**src/rtl/mole_game_core.sv**
```systemverilog
// Whack-a-mole engine: LFSR hole pick, level-scaled show/gap windows,
// hit/miss scoring of debounced key presses, and win/loss end states.
module mole_game_core #(
  parameter int N_HOLES        = 4,
  parameter int HOLE_BITS      = 2,
  parameter int LEVELS         = 4,
  parameter int HITS_PER_LEVEL = 5,
  parameter int MAX_MISSES     = 3,
  parameter int BASE_LOG2      = 27,
  parameter int SCORE_W        = 8
) (
  input  logic               iCLK,
  input  logic               iRST_N,
  input  logic               iSTART,
  input  logic [N_HOLES-1:0] iKEY_N,
  output logic [N_HOLES-1:0] oMOLE,
  output logic [SCORE_W-1:0] oHITS,
  output logic [3:0]         oMISSES,
  output logic [2:0]         oLEVEL,
  output logic [2:0]         oSTATE,
  output logic               oHIT_P,
  output logic               oMISS_P
);
  localparam int                 TW          = BASE_LOG2 + 1;
  localparam logic [TW-1:0]      T_ONE       = TW'(1);
  localparam logic [5:0]         BASE_SH     = 6'(BASE_LOG2);
  localparam logic [SCORE_W-1:0] WIN_HITS    = SCORE_W'(LEVELS * HITS_PER_LEVEL);
  localparam logic [3:0]         LOSS_MISSES = 4'(MAX_MISSES);
  localparam logic [15:0]        LFSR_SEED   = 16'hACE1;
  localparam logic [N_HOLES-1:0] HOLE_ONE    = N_HOLES'(1);

  typedef enum logic [2:0] {
    S_IDLE = 3'd0,
    S_SHOW = 3'd1,
    S_GAP  = 3'd2,
    S_LOST = 3'd3,
    S_WON  = 3'd4
  } state_e;

  function automatic logic [TW-1:0] window_len(input logic [2:0] lvl);
    return T_ONE << (BASE_SH - {3'b000, lvl});
  endfunction

  state_e             state_q, state_d;
  logic [N_HOLES-1:0] mole_q, mole_d;
  logic [SCORE_W-1:0] hits_q, hits_d;
  logic [3:0]         misses_q, misses_d;
  logic [2:0]         level_q, level_d;
  logic [TW-1:0]      timer_q, timer_d;
  logic               hit_p_q, hit_p_d;
  logic               miss_p_q, miss_p_d;
  logic [15:0]        lfsr_q, lfsr_d;
  logic [N_HOLES-1:0] key_q;

  logic [HOLE_BITS-1:0] raw_s, idx_s;
  logic [N_HOLES-1:0]   pick_s, press_s;
  logic                 any_press_s, expire_s;
  logic [SCORE_W-1:0]   hit_cnt_s, lvl_target_s;
  logic [3:0]           miss_cnt_s;

  assign lfsr_d       = {lfsr_q[14:0], lfsr_q[15] ^ lfsr_q[13] ^ lfsr_q[12] ^ lfsr_q[10]};
  assign pick_s       = HOLE_ONE << idx_s;
  assign press_s      = key_q & ~iKEY_N;
  assign any_press_s  = |press_s;
  assign expire_s     = (timer_q == T_ONE);
  assign hit_cnt_s    = hits_q + SCORE_W'(1);
  assign miss_cnt_s   = misses_q + 4'd1;
  assign lvl_target_s = SCORE_W'((32'(level_q) + 32'd1) * 32'(HITS_PER_LEVEL));

  // Fold the raw LFSR bits into a valid hole index
  always_comb begin
    raw_s = lfsr_q[HOLE_BITS-1:0];
    if (32'(raw_s) < N_HOLES) begin
      idx_s = raw_s;
    end else begin
      idx_s = raw_s - HOLE_BITS'(N_HOLES);
    end
  end

  // Game state register, LFSR and key history
  always_ff @(posedge iCLK) begin
    if (!iRST_N) begin
      state_q  <= S_IDLE;
      mole_q   <= '0;
      hits_q   <= '0;
      misses_q <= 4'd0;
      level_q  <= 3'd0;
      timer_q  <= '0;
      hit_p_q  <= 1'b0;
      miss_p_q <= 1'b0;
      lfsr_q   <= LFSR_SEED;
      key_q    <= '1;
    end else begin
      state_q  <= state_d;
      mole_q   <= mole_d;
      hits_q   <= hits_d;
      misses_q <= misses_d;
      level_q  <= level_d;
      timer_q  <= timer_d;
      hit_p_q  <= hit_p_d;
      miss_p_q <= miss_p_d;
      lfsr_q   <= lfsr_d;
      key_q    <= iKEY_N;
    end
  end

  // Next-state logic: start beats presses, presses beat window expiry
  always_comb begin
    state_d  = state_q;
    mole_d   = mole_q;
    hits_d   = hits_q;
    misses_d = misses_q;
    level_d  = level_q;
    timer_d  = timer_q;
    hit_p_d  = 1'b0;
    miss_p_d = 1'b0;
    if (iSTART) begin
      hits_d   = '0;
      misses_d = 4'd0;
      level_d  = 3'd0;
      mole_d   = pick_s;
      state_d  = S_SHOW;
      timer_d  = window_len(3'd0);
    end else begin
      case (state_q)
        S_SHOW: begin
          if (any_press_s && (press_s == mole_q)) begin
            hits_d  = hit_cnt_s;
            hit_p_d = 1'b1;
            mole_d  = '0;
            if (hit_cnt_s == WIN_HITS) begin
              state_d = S_WON;
            end else begin
              if (hit_cnt_s == lvl_target_s) begin
                level_d = level_q + 3'd1;
              end else begin
                level_d = level_q;
              end
              state_d = S_GAP;
              timer_d = window_len(level_d);
            end
          end else if (any_press_s || expire_s) begin
            misses_d = miss_cnt_s;
            miss_p_d = 1'b1;
            mole_d   = '0;
            if (miss_cnt_s == LOSS_MISSES) begin
              state_d = S_LOST;
            end else begin
              state_d = S_GAP;
              timer_d = window_len(level_q);
            end
          end else begin
            timer_d = timer_q - T_ONE;
          end
        end
        S_GAP: begin
          if (any_press_s) begin
            misses_d = miss_cnt_s;
            miss_p_d = 1'b1;
          end else begin
            misses_d = misses_q;
          end
          if (any_press_s && (miss_cnt_s == LOSS_MISSES)) begin
            state_d = S_LOST;
            mole_d  = '0;
          end else if (expire_s) begin
            state_d = S_SHOW;
            mole_d  = pick_s;
            timer_d = window_len(level_q);
          end else begin
            timer_d = timer_q - T_ONE;
          end
        end
        default: begin
          state_d = state_q;
        end
      endcase
    end
  end

  assign oMOLE   = mole_q;
  assign oHITS   = hits_q;
  assign oMISSES = misses_q;
  assign oLEVEL  = level_q;
  assign oSTATE  = state_q;
  assign oHIT_P  = hit_p_q;
  assign oMISS_P = miss_p_q;
endmodule

```
**config.mk**
```make
export PLATFORM = ihp-sg13g2
export DESIGN_NAME = mole_game_core
export DESIGN_NICKNAME = d
export VERILOG_FILES = /design/src/rtl/mole_game_core.sv
export SDC_FILE = /design/constraint.sdc
export NUM_CORES = 1
export LEC_CHECK = 0
export BUFFER_PORTS_ARGS = -buffer_cell sg13g2_buf_2
export CAP_MARGIN = 20
export CORE_MARGIN = 30
export CORE_UTILIZATION = 60
export DETAILED_ROUTE_END_ITERATION = 12
export MAX_ROUTING_LAYER = Metal4
export PLACE_DENSITY_LB_ADDON = 0.15
export SYNTH_ARGS = -nofsm -noshare
export SYNTH_HDL_FRONTEND = slang
export SYNTH_SLANG_ARGS = --single-unit
```
**constraint.sdc**
```tcl
create_clock -name iCLK -period 5.25 [get_ports iCLK]
set_clock_uncertainty 0.2 [all_clocks]
set_input_delay 1.05 -clock iCLK [delete_from_list [all_inputs] [get_ports iCLK]]
set_output_delay 1.05 -clock iCLK [all_outputs]
set_load 0.05 [all_outputs]
```
==> results of run 1 <==
flip-flops by register name (all words and copies together), names as in the netlist:
| register | flops |
|---|---|
| timer_q | 28 |
| lfsr_q | 16 |
| oHITS | 8 |
| key_q | 4 |
| oMISSES | 4 |
| oMOLE | 4 |
| oLEVEL | 3 |
| oSTATE | 3 |
| oHIT_P | 1 |
| oMISS_P | 1 |
kinds of logic (layout without fill, tap and decap cells):
kind of cell	Yosys count	count (layout)
DFF	72	72
buffers and inverters	60	95
other	1	72
muxes	5	5
AOI/OAI and AO/OA	91	91
xor gates and xnor gates	40	40
and+or+nand+nor	251	251
power breakdown:
part	total (mW)	switching, mW	internal (mW)
combinational	0.179	0.109	0.0704
clock	0.392	0.158	0.234
sequential	0.774	0.0121	0.762
total	1.35	0.279	1.07
worst paths after layout:
path,start,end,cells after the start
setup / recovery,iKEY_N[3],timer_q[23],11
hold / removal,lfsr_q[8],lfsr_q[9],1
setup reg to reg,timer_q[6],timer_q[23],10
hold reg to reg,lfsr_q[8],lfsr_q[9],1
metal layers:
layer / share of wire / track usage
Metal2: 0.51 / 0.162
Metal3: 0.44 / 0.100
Metal5: 0 / -
Metal4: 0.044 / 0.000577
per-stage QoR:
step	cell area (µm²)	worst slack [ps]	power, mW	util
after floorplan	8470	2490	0.930	-
after global placement	8520	2060	0.951	0.655
after detailed placement	8520	1930	0.956	0.655
after CTS	8950	2230	1.35	0.688
after global routing	8950	2070	1.39	0.688
final	8950	2200	1.35	0.688
worst max-delay path: stages:
cell and delay (ps):
buf_2 60, nor2b_1 170, or4_1 190, and4_1 220
a221oi_1 170, a221oi_1 350, buf_1 250, buf_1 210
inv_2 120, a221oi_1 180, a221oi_1 100
synthesized netlist by cell type (16+ instances only):
cell type  number
dfrbpq_1       72
nor2_1         53
buf_1          37
a21oi_1        33
nand2_1        33
o21ai_1        25
nand3_1        23
nor3_1         23
and2_1         22
xnor2_1        21
nand2b_1       20
xor2_1         19
nor2b_1        18
nand4_1        16
layout make-up:
class	instances	area, µm²	share of cell area
tie	72	523	0.0584
clock buffer	17	392	0.0438
multi-input combinational	387	3930	0.439
clock inverter	8	43.5	0.00486
sequential	72	3530	0.394
timing repair buffer	55	454	0.0507
inverter	15	83.5	0.00932
==> results by group, run 1 <==
Worst hold path
  • Min-delay worst type: reg2reg

Worst setup path
  • Critical path required time: 5260 ps
  • Critical Path End Type: flip-flop
  • Reg2Reg Setup Slack: between 2000 and 2500 ps
  • CP Max Fanout: 8
  • CP Launch Type: input port
  • CP Class: in2reg
  • CP arrival: just over 3000 ps

Timing
  • Achievable Freq: roughly 0.33 GHz
  • RSZ-0062 raised after global routing: false
  • Final Setup Violations: 0
  • Max-fanout violation count: 1
  • Ratio of final minimum period to clock period: 0.581
  • Pins Over Slew Limit: 0
  • Worst-margin pin slew: between 400 and 500 ps
  • Final hold violation count: 0
  • Final TNS setup: 0 ps
  • Fin Hold WS: roughly 64 ps
  • Crit path time final: roughly 3000 ps
  • Worst slew margin relative to its limit: 0.825

Finish
  • Fill cell total of the finished layout: between 600 and 700
  • Fin nets: approximately 630
  • Area Overhead vs Synth: 12.5%
  • Antenna Cells: 0
  • Fin cells: around 630
  • Share of layout cells above drive strength 1: 0.0974
  • Most frequent cells in the layout: dfrbpq_1, tiehi, nor2_1

Logic synthesis
  • Combinational family with the most area after synthesis: simple AND/OR/NAND/NOR gates
  • Compound-Gate Fraction of Synth Area: 0.121
  • Synth top area cells: dfrbpq_1, nor2_1, xnor2_1
  • Xor/xnor cell area share of the yosys netlist: 0.0730
  • Post-Syn Area per Cell: approximately 15 µm²
  • Post-synthesis cell count: 520
  • Yosys top cell by area: dfrbpq_1
  • Top cell type's share of synthesized area: 0.443
  • Multiplexer area fraction after synthesis: 0.0114
  • Yosys cell types: 35
  • Syn. warnings: 1
  • Synthesized cell area: 7950 µm²
  • Register area share after synthesis: 0.443
  • Synth Flop Type: dfrbpq_1
  • Simple-Gate Fraction of Synth Area: 0.289
  • Synth Register Bits: slightly above 70

CTS
  • Skew-Pair Late Insertion Delay: 340 ps
  • CTS H-tree lvls: 4
  • CTS Buffer Depth: 2
  • Post-CTS Setup Bufs: 0
  • Clk pin slew, worst setup/hold paths: 40 ps
  • Hold Buf Count CTS: 0
  • Post-CTS sizing: 0
  • Clock sink total: 72
  • CTS tree: built
  • CTS buffer count: 17
  • CTS root buf: buf_4

Global route
  • First-pass GRT wire length: 23400 µm
  • Total track usage: 0.0886
  • Gr ovfl total: 0
  • Pin count of the biggest net entering global routing: 17
  • Initial antenna violation count: 0
  • Vias in the first global route: approximately 3800

Die
  • Well Taps: 0
  • Core area: roughly 13000 µm²
  • Die height: ~180 µm
  • Starting Density: 0.611
  • IO Pins: 31
  • # rows: 30
  • Die W: around 180 µm
  • Die area: 30700 µm²

Placed design
  • Placed Cells: between 600 and 700
  • Port bufs: 30
  • GP Congestion: between 0.6 and 0.7
  • HPWL after DPL: roughly 11000 µm

Route
  • Metal4 routed WL: ~630 µm
  • Vias: 3856
  • Drc violations: 0
  • Vias per cell: around 6.2
  • DRT Pass-1 Iters: 5
  • Wire length on Metal2: 7310 µm
  • Metal3 WL: 6360 µm
  • Detail Route Antenna Nets: 0
  • Initial DRC Count: 303
  • Post-Route WL: approximately 14000 µm
  • Mean routed wirelength per cell: approximately 23 µm

Flow run
  • Max cap viols: 0

Status
  • Status: finished with violations
  • Failing checks: max-fanout violations

Power and ir drop
  • Maximum vdd drop: about 2500 µV
  • P per Cell Area: approximately 150 nW/µm²
  • Leakage: around 300 nW
No activity file was read; power rests on OpenSTA's default activity.
==> inputs of run 2 (changes only) <==
--- a/config.mk
+++ b/config.mk
@@ -5,10 +5,11 @@
 export SDC_FILE = /design/constraint.sdc
 export NUM_CORES = 1
 export LEC_CHECK = 0
+export ABC_AREA = 1
 export BUFFER_PORTS_ARGS = -buffer_cell sg13g2_buf_2
 export CAP_MARGIN = 20
 export CORE_MARGIN = 30
-export CORE_UTILIZATION = 60
+export CORE_UTILIZATION = 55
 export DETAILED_ROUTE_END_ITERATION = 12
 export MAX_ROUTING_LAYER = Metal4
 export PLACE_DENSITY_LB_ADDON = 0.15
==> constraint.sdc (replaced) <==
create_clock -name iCLK -period 2.6 [get_ports iCLK]
set_clock_uncertainty 0.2 [all_clocks]
set_input_delay 0.52 -clock iCLK [delete_from_list [all_inputs] [get_ports iCLK]]
set_output_delay 0.52 -clock iCLK [all_outputs]
set_load 0.05 [all_outputs]
==> run 2 against run 1 <==
The run still ends with max-fanout violations unresolved. Register-to-register slack worse by 2100 ps. Flip-flop and latch count did not move. Clock-buffer cell count is the same. Largest cell class unchanged. Synthesized cell count grew 10%.
==> results by group, run 2 <==
Timing
  • Worst-margin pin slew: 381 ps
  • Ratio of final minimum period to clock period: 0.874
  • Max-fanout violation count: 1
  • Final hold violation count: 0
  • Achievable Freq: about 0.44 GHz
  • Crit path time final: 2270 ps
  • Worst slew margin relative to its limit: 0.848
  • Final Setup Violations: 0
  • Final TNS setup: 0 ps
  • Pins Over Slew Limit: 0
  • Fin Hold WS: roughly 62 ps
  • RSZ-0062 raised after global routing: false

Route
  • Post-Route WL: 13600 µm
  • Vias per cell: approximately 5.4
  • Mean routed wirelength per cell: between 15 and 20 µm
  • Detail Route Antenna Nets: 0
  • Drc violations: 0
  • DRT Pass-1 Iters: 4
  • Initial DRC Count: approximately 170
  • Vias: between 3000 and 4000

Die
  • Die height: between 150 and 200 µm
  • # rows: 31
  • Starting Density: 0.560
  • Well Taps: 0
  • Die area: around 32000 µm²
  • Core area: 13800 µm²
  • Die W: about 180 µm
  • IO Pins: 31

Global route
  • Total track usage: 0.0814
  • Initial antenna violation count: 0
  • Vias in the first global route: around 3600
  • First-pass GRT wire length: 22100 µm
  • Pin count of the biggest net entering global routing: 17
  • Gr ovfl total: 0

Worst setup path
  • Critical Path End Type: flip-flop
  • CP Launch Type: flip-flop
  • CP Max Fanout: 7
  • Critical path required time: between 2000 and 3000 ps
  • CP Class: reg2reg
  • CP arrival: about 2300 ps

Power and ir drop
  • Sequential share of power: 0.570
  • P per Cell Area: approximately 310 nW/µm²
  • Leakage: 341 nW
  • Switching pwr: 0.601 mW
  • Clk pwr share: 0.285
  • Maximum vdd drop: between 5000 and 6000 µV
  • Logic pwr share: 0.145
  • Sw frac: 0.218
  • Int Pwr: 2.15 mW

CTS
  • CTS Buffer Depth: 2
  • CTS H-tree lvls: 4
  • Clock sink total: 72
  • Clk pin slew, worst setup/hold paths: about 30 ps
  • CTS tree: built
  • CTS root buf: buf_4
  • CTS buffer count: 17
  • Skew-Pair Late Insertion Delay: approximately 330 ps

Logic synthesis
  • Post-synthesis cell count: between 500 and 600
  • Register area share after synthesis: 0.455
  • Synthesized cell area: ~7800 µm²
  • Synth top cells by count: nand2_1, dfrbpq_1, a21oi_1
  • Top cell type's share of synthesized area: 0.455
  • Synth Register Bits: 72
  • Syn. warnings: 1
  • Synth top area cells: dfrbpq_1, nand2_1, a21oi_1
  • Synth Flop Type: dfrbpq_1
  • Post-Syn Area per Cell: ~14 µm²
  • Cell with the most instances after synthesis: nand2_1
  • Yosys top cell by area: dfrbpq_1
  • Yosys cell types: 27

Finish
  • Share of layout cells above drive strength 1: 0.0946
  • Area Overhead vs Synth: 15.2%
  • Biggest register: timer_q
  • Max reg flops: 28
  • Most common cell after layout, fill and taps aside: nand2_1
  • Final core occ: 0.646
  • Fin cells: 708
  • Fin nets: a little over 700
  • Antenna Cells: 0
  • Most frequent cells in the layout: nand2_1, dfrbpq_1, tiehi

Placed design
  • GP Congestion: between 0.5 and 0.6
  • Port bufs: 30
  • Placed Cells: around 700
  • HPWL after DPL: around 11000 µm

Status
  • Failing checks: max-fanout violations
  • Status: finished with violations

Flow run
  • Max cap viols: 0

Worst hold path
  • Min-delay worst type: reg2reg
[run 2: changes by cell type in the layout (fill, tap and decap cells not counted), sizes merged, moves of 14 or more]
cell	before	now
a21oi	37	64
o21ai	25	46
inv	23	74
xor2	19	5
nand4	16	1
nand2	33	134
and2	22	2
[run 2: final timing paths]
check	from	to	slack, ps	cells past startpoint
hold reg to reg	lfsr_q[8]	lfsr_q[9]	60	2
setup / recovery	oHITS[1]	timer_q[16]	330	14
setup reg to reg	oHITS[1]	timer_q[16]	330	14
hold / removal	lfsr_q[8]	lfsr_q[9]	60	2
[run 2: metrics by stage]
step           area [µm²]  setup slack, ps  power [mW]
2_1_floorplan        8270              494        1.90
3_5_place_dp         8490             72.0        1.98
6_report             8930              328        2.75
3_3_place_gp         8490              221        1.97
4_1_cts              8930              214        2.77
5_1_grt              8930              130        2.86
[run 2: per-layer routing]
| layer | vias to the layer above | GRT usage | routed length [µm] |
|---|---|---|---|
| Metal3 | 90 | 0.0819 | 5260 |
| Metal5 | - | - | 0 |
| Metal4 | 0 | 0.000141 | 425 |
| Metal1 | 2077 | - | - |
| Metal2 | 1659 | 0.162 | 7880 |
[run 2: power by group through the flow]
stage                     Combinational (mW)  Sequential (mW)  Clock (mW)
after global routing                   0.448             1.57       0.843
after detailed placement               0.396             1.58           0
after global placement                 0.389             1.58           0
after CTS                              0.398             1.57       0.805
final                                  0.400             1.57       0.784
after floorplan                        0.305             1.60           0
[run 2: cell type report]
type	instances	area [µm²]
clock buffer	17	392
clock inverter	8	43.5
fill	755	4900
inverter	66	365
multi-input combinational	411	3570
sequential	72	3530
tie	72	523
timing repair buffer	62	515
[run 2: timing repair]
action / in CTS / in global routing
resized for setup: 0 / 0
setup buffers: 0 / 1
hold buffers: 0 / 0
setup endpoints to repair: 0 / 2
[run 2: worst max-delay path: stages (launching register included)]
cell and delay [ps]:
dfrbpq_1 250, nand2_2 130, nor3_2 140, nand3_1 160
xnor2_1 160, nor2_2 70, nand3_1 80, nor2_2 60
inv_2 30, nand3_1 260, buf_2 180, buf_1 120
buf_2 130, o21ai_1 110, a21oi_1 70
[run 2: logic make-up after synthesis]
| group | Yosys count | share of synthesized area |
|---|---|---|
| AND/OR/NAND/NOR | 279 | 0.291 |
| AO/OA/AOI/OAI | 111 | 0.130 |
| other | 1 | 0.000936 |
| buffers and inverters | 90 | 0.0838 |
| XOR/XNOR | 21 | 0.0393 |
| flip-flops | 72 | 0.455 |
==> inputs of run 3 (changes only) <==
--- a/config.mk
+++ b/config.mk
@@ -13,6 +13,7 @@
 export DETAILED_ROUTE_END_ITERATION = 12
 export MAX_ROUTING_LAYER = Metal4
 export PLACE_DENSITY_LB_ADDON = 0.15
+export SETUP_SLACK_MARGIN = 0.4
 export SYNTH_ARGS = -nofsm -noshare
 export SYNTH_HDL_FRONTEND = slang
 export SYNTH_SLANG_ARGS = --single-unit
==> run 3 against run 2 <==
The run still ends with max-fanout violations unresolved. Die area stayed put. Total power is 0.67% higher. Sequential power hardly changed. Clock power hardly changed. Combinational power is 4% higher. Worst setup slack better by 200 ps. Critical path depth stayed put. Cell count is 1.8% higher. Maximum frequency is 9.6% higher. First-iteration DRC count is 20% higher. Non-clock buffer count is 13 higher. Largest cell class unchanged.
==> results by group, run 3 (synthesis results as in run 2) <==
Worst setup path
  • CP Class: reg2reg
  • CP Launch Type: flip-flop
  • Cell family with most CP delay: simple AND/OR/NAND/NOR gates
  • Critical Path End Type: flip-flop
  • CP peak stage delay: about 230 ps
  • Crit Reg-Reg Startpoint: oHITS[1]
  • Crit-path slowest cell: dfrbpq_2
  • Reg2Reg Setup Slack: ~530 ps
  • CP Max Fanout: 8
  • R2R depth: 14
  • Critical path startpoint: oHITS[1]
  • Critical path required time: approximately 2600 ps
  • CP arrival: roughly 2100 ps
  • Crit-path cells: nand2_2, nor3_2, nand4_1, xnor2_1, nor2_2, nand3_1, nor2_2, inv_2, nand3_1, buf_2, buf_1, buf_4, o21ai_1, a21oi_1
  • CP Buf/Inv Count: 4
  • RR Endpoint: timer_q[13]

CTS
  • CTS H-tree lvls: 4
  • Skew-Pair Late Insertion Delay: roughly 340 ps
  • Clock sink total: 72
  • CTS Buffer Depth: 2
  • CTS root buf: buf_4
  • Hold Buf Count CTS: 0
  • CTS buffer count: 17
  • CTS tree: built
  • Clk pin slew, worst setup/hold paths: 30 ps

Global route
  • Pin count of the biggest net entering global routing: 17
  • Total track usage: 0.0816
  • First-pass GRT wire length: 22100 µm
  • Initial antenna violation count: 0
  • Vias in the first global route: approximately 3700
  • Gr ovfl total: 0

Route
  • Vias: about 3900
  • Drc violations: 0
  • Vias per cell: 5.45
  • Initial DRC Count: a little over 200
  • Post-Route WL: 13900 µm
  • Detail Route Antenna Nets: 0
  • DRT Pass-1 Iters: 4
  • Mean routed wirelength per cell: around 19 µm

Flow run
  • Max cap viols: 0

Timing
  • Final worst-path setup slack: between 500 and 600 ps
  • Crit path time final: 2070 ps
  • Final TNS setup: 0 ps
  • Ratio of final minimum period to clock period: 0.797
  • Worst slew margin relative to its limit: 0.851
  • Final hold violation count: 0
  • Achievable Freq: between 0.4 and 0.5 GHz
  • Pins Over Slew Limit: 0
  • Fin Hold WS: 61.6 ps
  • RSZ-0062 raised after global routing: false
  • Final Setup Violations: 0
  • Worst-margin pin slew: 374 ps
  • Max-fanout violation count: 1

Finish
  • Most common cell after layout, fill and taps aside: nand2_1
  • Antenna Cells: 0
  • Fin nets: approximately 720
  • Most frequent cells in the layout: nand2_1, tiehi, inv_1, dfrbpq_1, a21oi_1
  • Area Overhead vs Synth: 17.1%
  • Fill cell total of the finished layout: 750
  • Biggest register: timer_q
  • Share of layout cells above drive strength 1: 0.121
  • FF+latch area: 3530 µm²
  • Max reg flops: 28
  • Area taken by multi-input logic gates: 3590 µm²

Worst hold path
  • Min-delay worst type: reg2reg
  • Worst hold endpoint: lfsr_q[9]
  • Min-delay src: lfsr_q[8]
  • Worst hold path depth: 2

Die
  • # rows: 31
  • Well Taps: 0
  • Die area: 31900 µm²
  • Die height: 179 µm
  • Core area: about 14000 µm²
  • Starting Density: 0.560
  • Die W: around 180 µm
  • IO Pins: 31

Placed design
  • GP Congestion: around 0.57
  • Port bufs: 30
  • Setup WS pre-CTS: roughly 72 ps
  • HPWL after DPL: between 10000 and 15000 µm

Power and ir drop
  • P per Cell Area: roughly 300 nW/µm²
  • Maximum vdd drop: 6140 µV
  • Leakage: around 330 nW

Status
  • Status: finished with violations
  • Failing checks: max-fanout violations
run 3: changes by cell type in the layout (fill, tap and decap cells not counted), sizes merged:
| cell | change |
|---|---|
| buf | +13 |
run 3: repair_timing:
item / 4_1_cts / 5_1_grt
pin swaps: 2 / 8
resized for setup: 1 / 19
endpoints found under the setup margin: 23 / 28
setup buffers: 3 / 11
run 3: stage by stage:
stage / cells / area (µm²) / total power [mW] / util
after floorplan: 645 / 8270 / 1.90 / -
after global placement: 682 / 8490 / 1.97 / 0.614
after detailed placement: 682 / 8490 / 1.98 / 0.614
after CTS: 710 / 8950 / 2.78 / 0.647
after global routing: 721 / 9080 / 2.88 / 0.656
final: 721 / 9080 / 2.77 / 0.656
run 3: per-layer routing:
metal | track usage | wire length, µm
Metal2 | 0.162 | 8140
Metal3 | 0.0819 | 5370
Metal5 | - | 0
Metal4 | 0.000704 | 390
run 3: where the power goes:
part	switching, mW	total [mW]	internal [mW]
Sequential	0.0232	1.57	1.55
Combinational	0.273	0.416	0.143
Clock	0.313	0.786	0.472
run 3: layout make-up:
type | count | area share
sequential | 72 | 0.389
timing repair buffer | 75 | 0.0698
inverter | 66 | 0.0406
clock buffer | 17 | 0.0432
tie | 72 | 0.0576
clock inverter | 8 | 0.00480
multi-input combinational | 411 | 0.395
run 3: worst max-delay path by stage:
| stage | depth (start not counted) | end | slack [ps] |
|---|---|---|---|
| after detailed placement | 17 | timer_q[16] | 70 |
| after global routing | 16 | timer_q[23] | 370 |
| after global placement | 14 | timer_q[16] | 220 |
| final | 14 | timer_q[13] | 530 |
| after floorplan | 16 | timer_q[1] | 490 |
| after CTS | 14 | timer_q[21] | 430 |
run 3: worst min-delay path: stages (launching register included):
cell      delay, ps
dfrbpq_1        170
nand2_1          40
inv_1            20
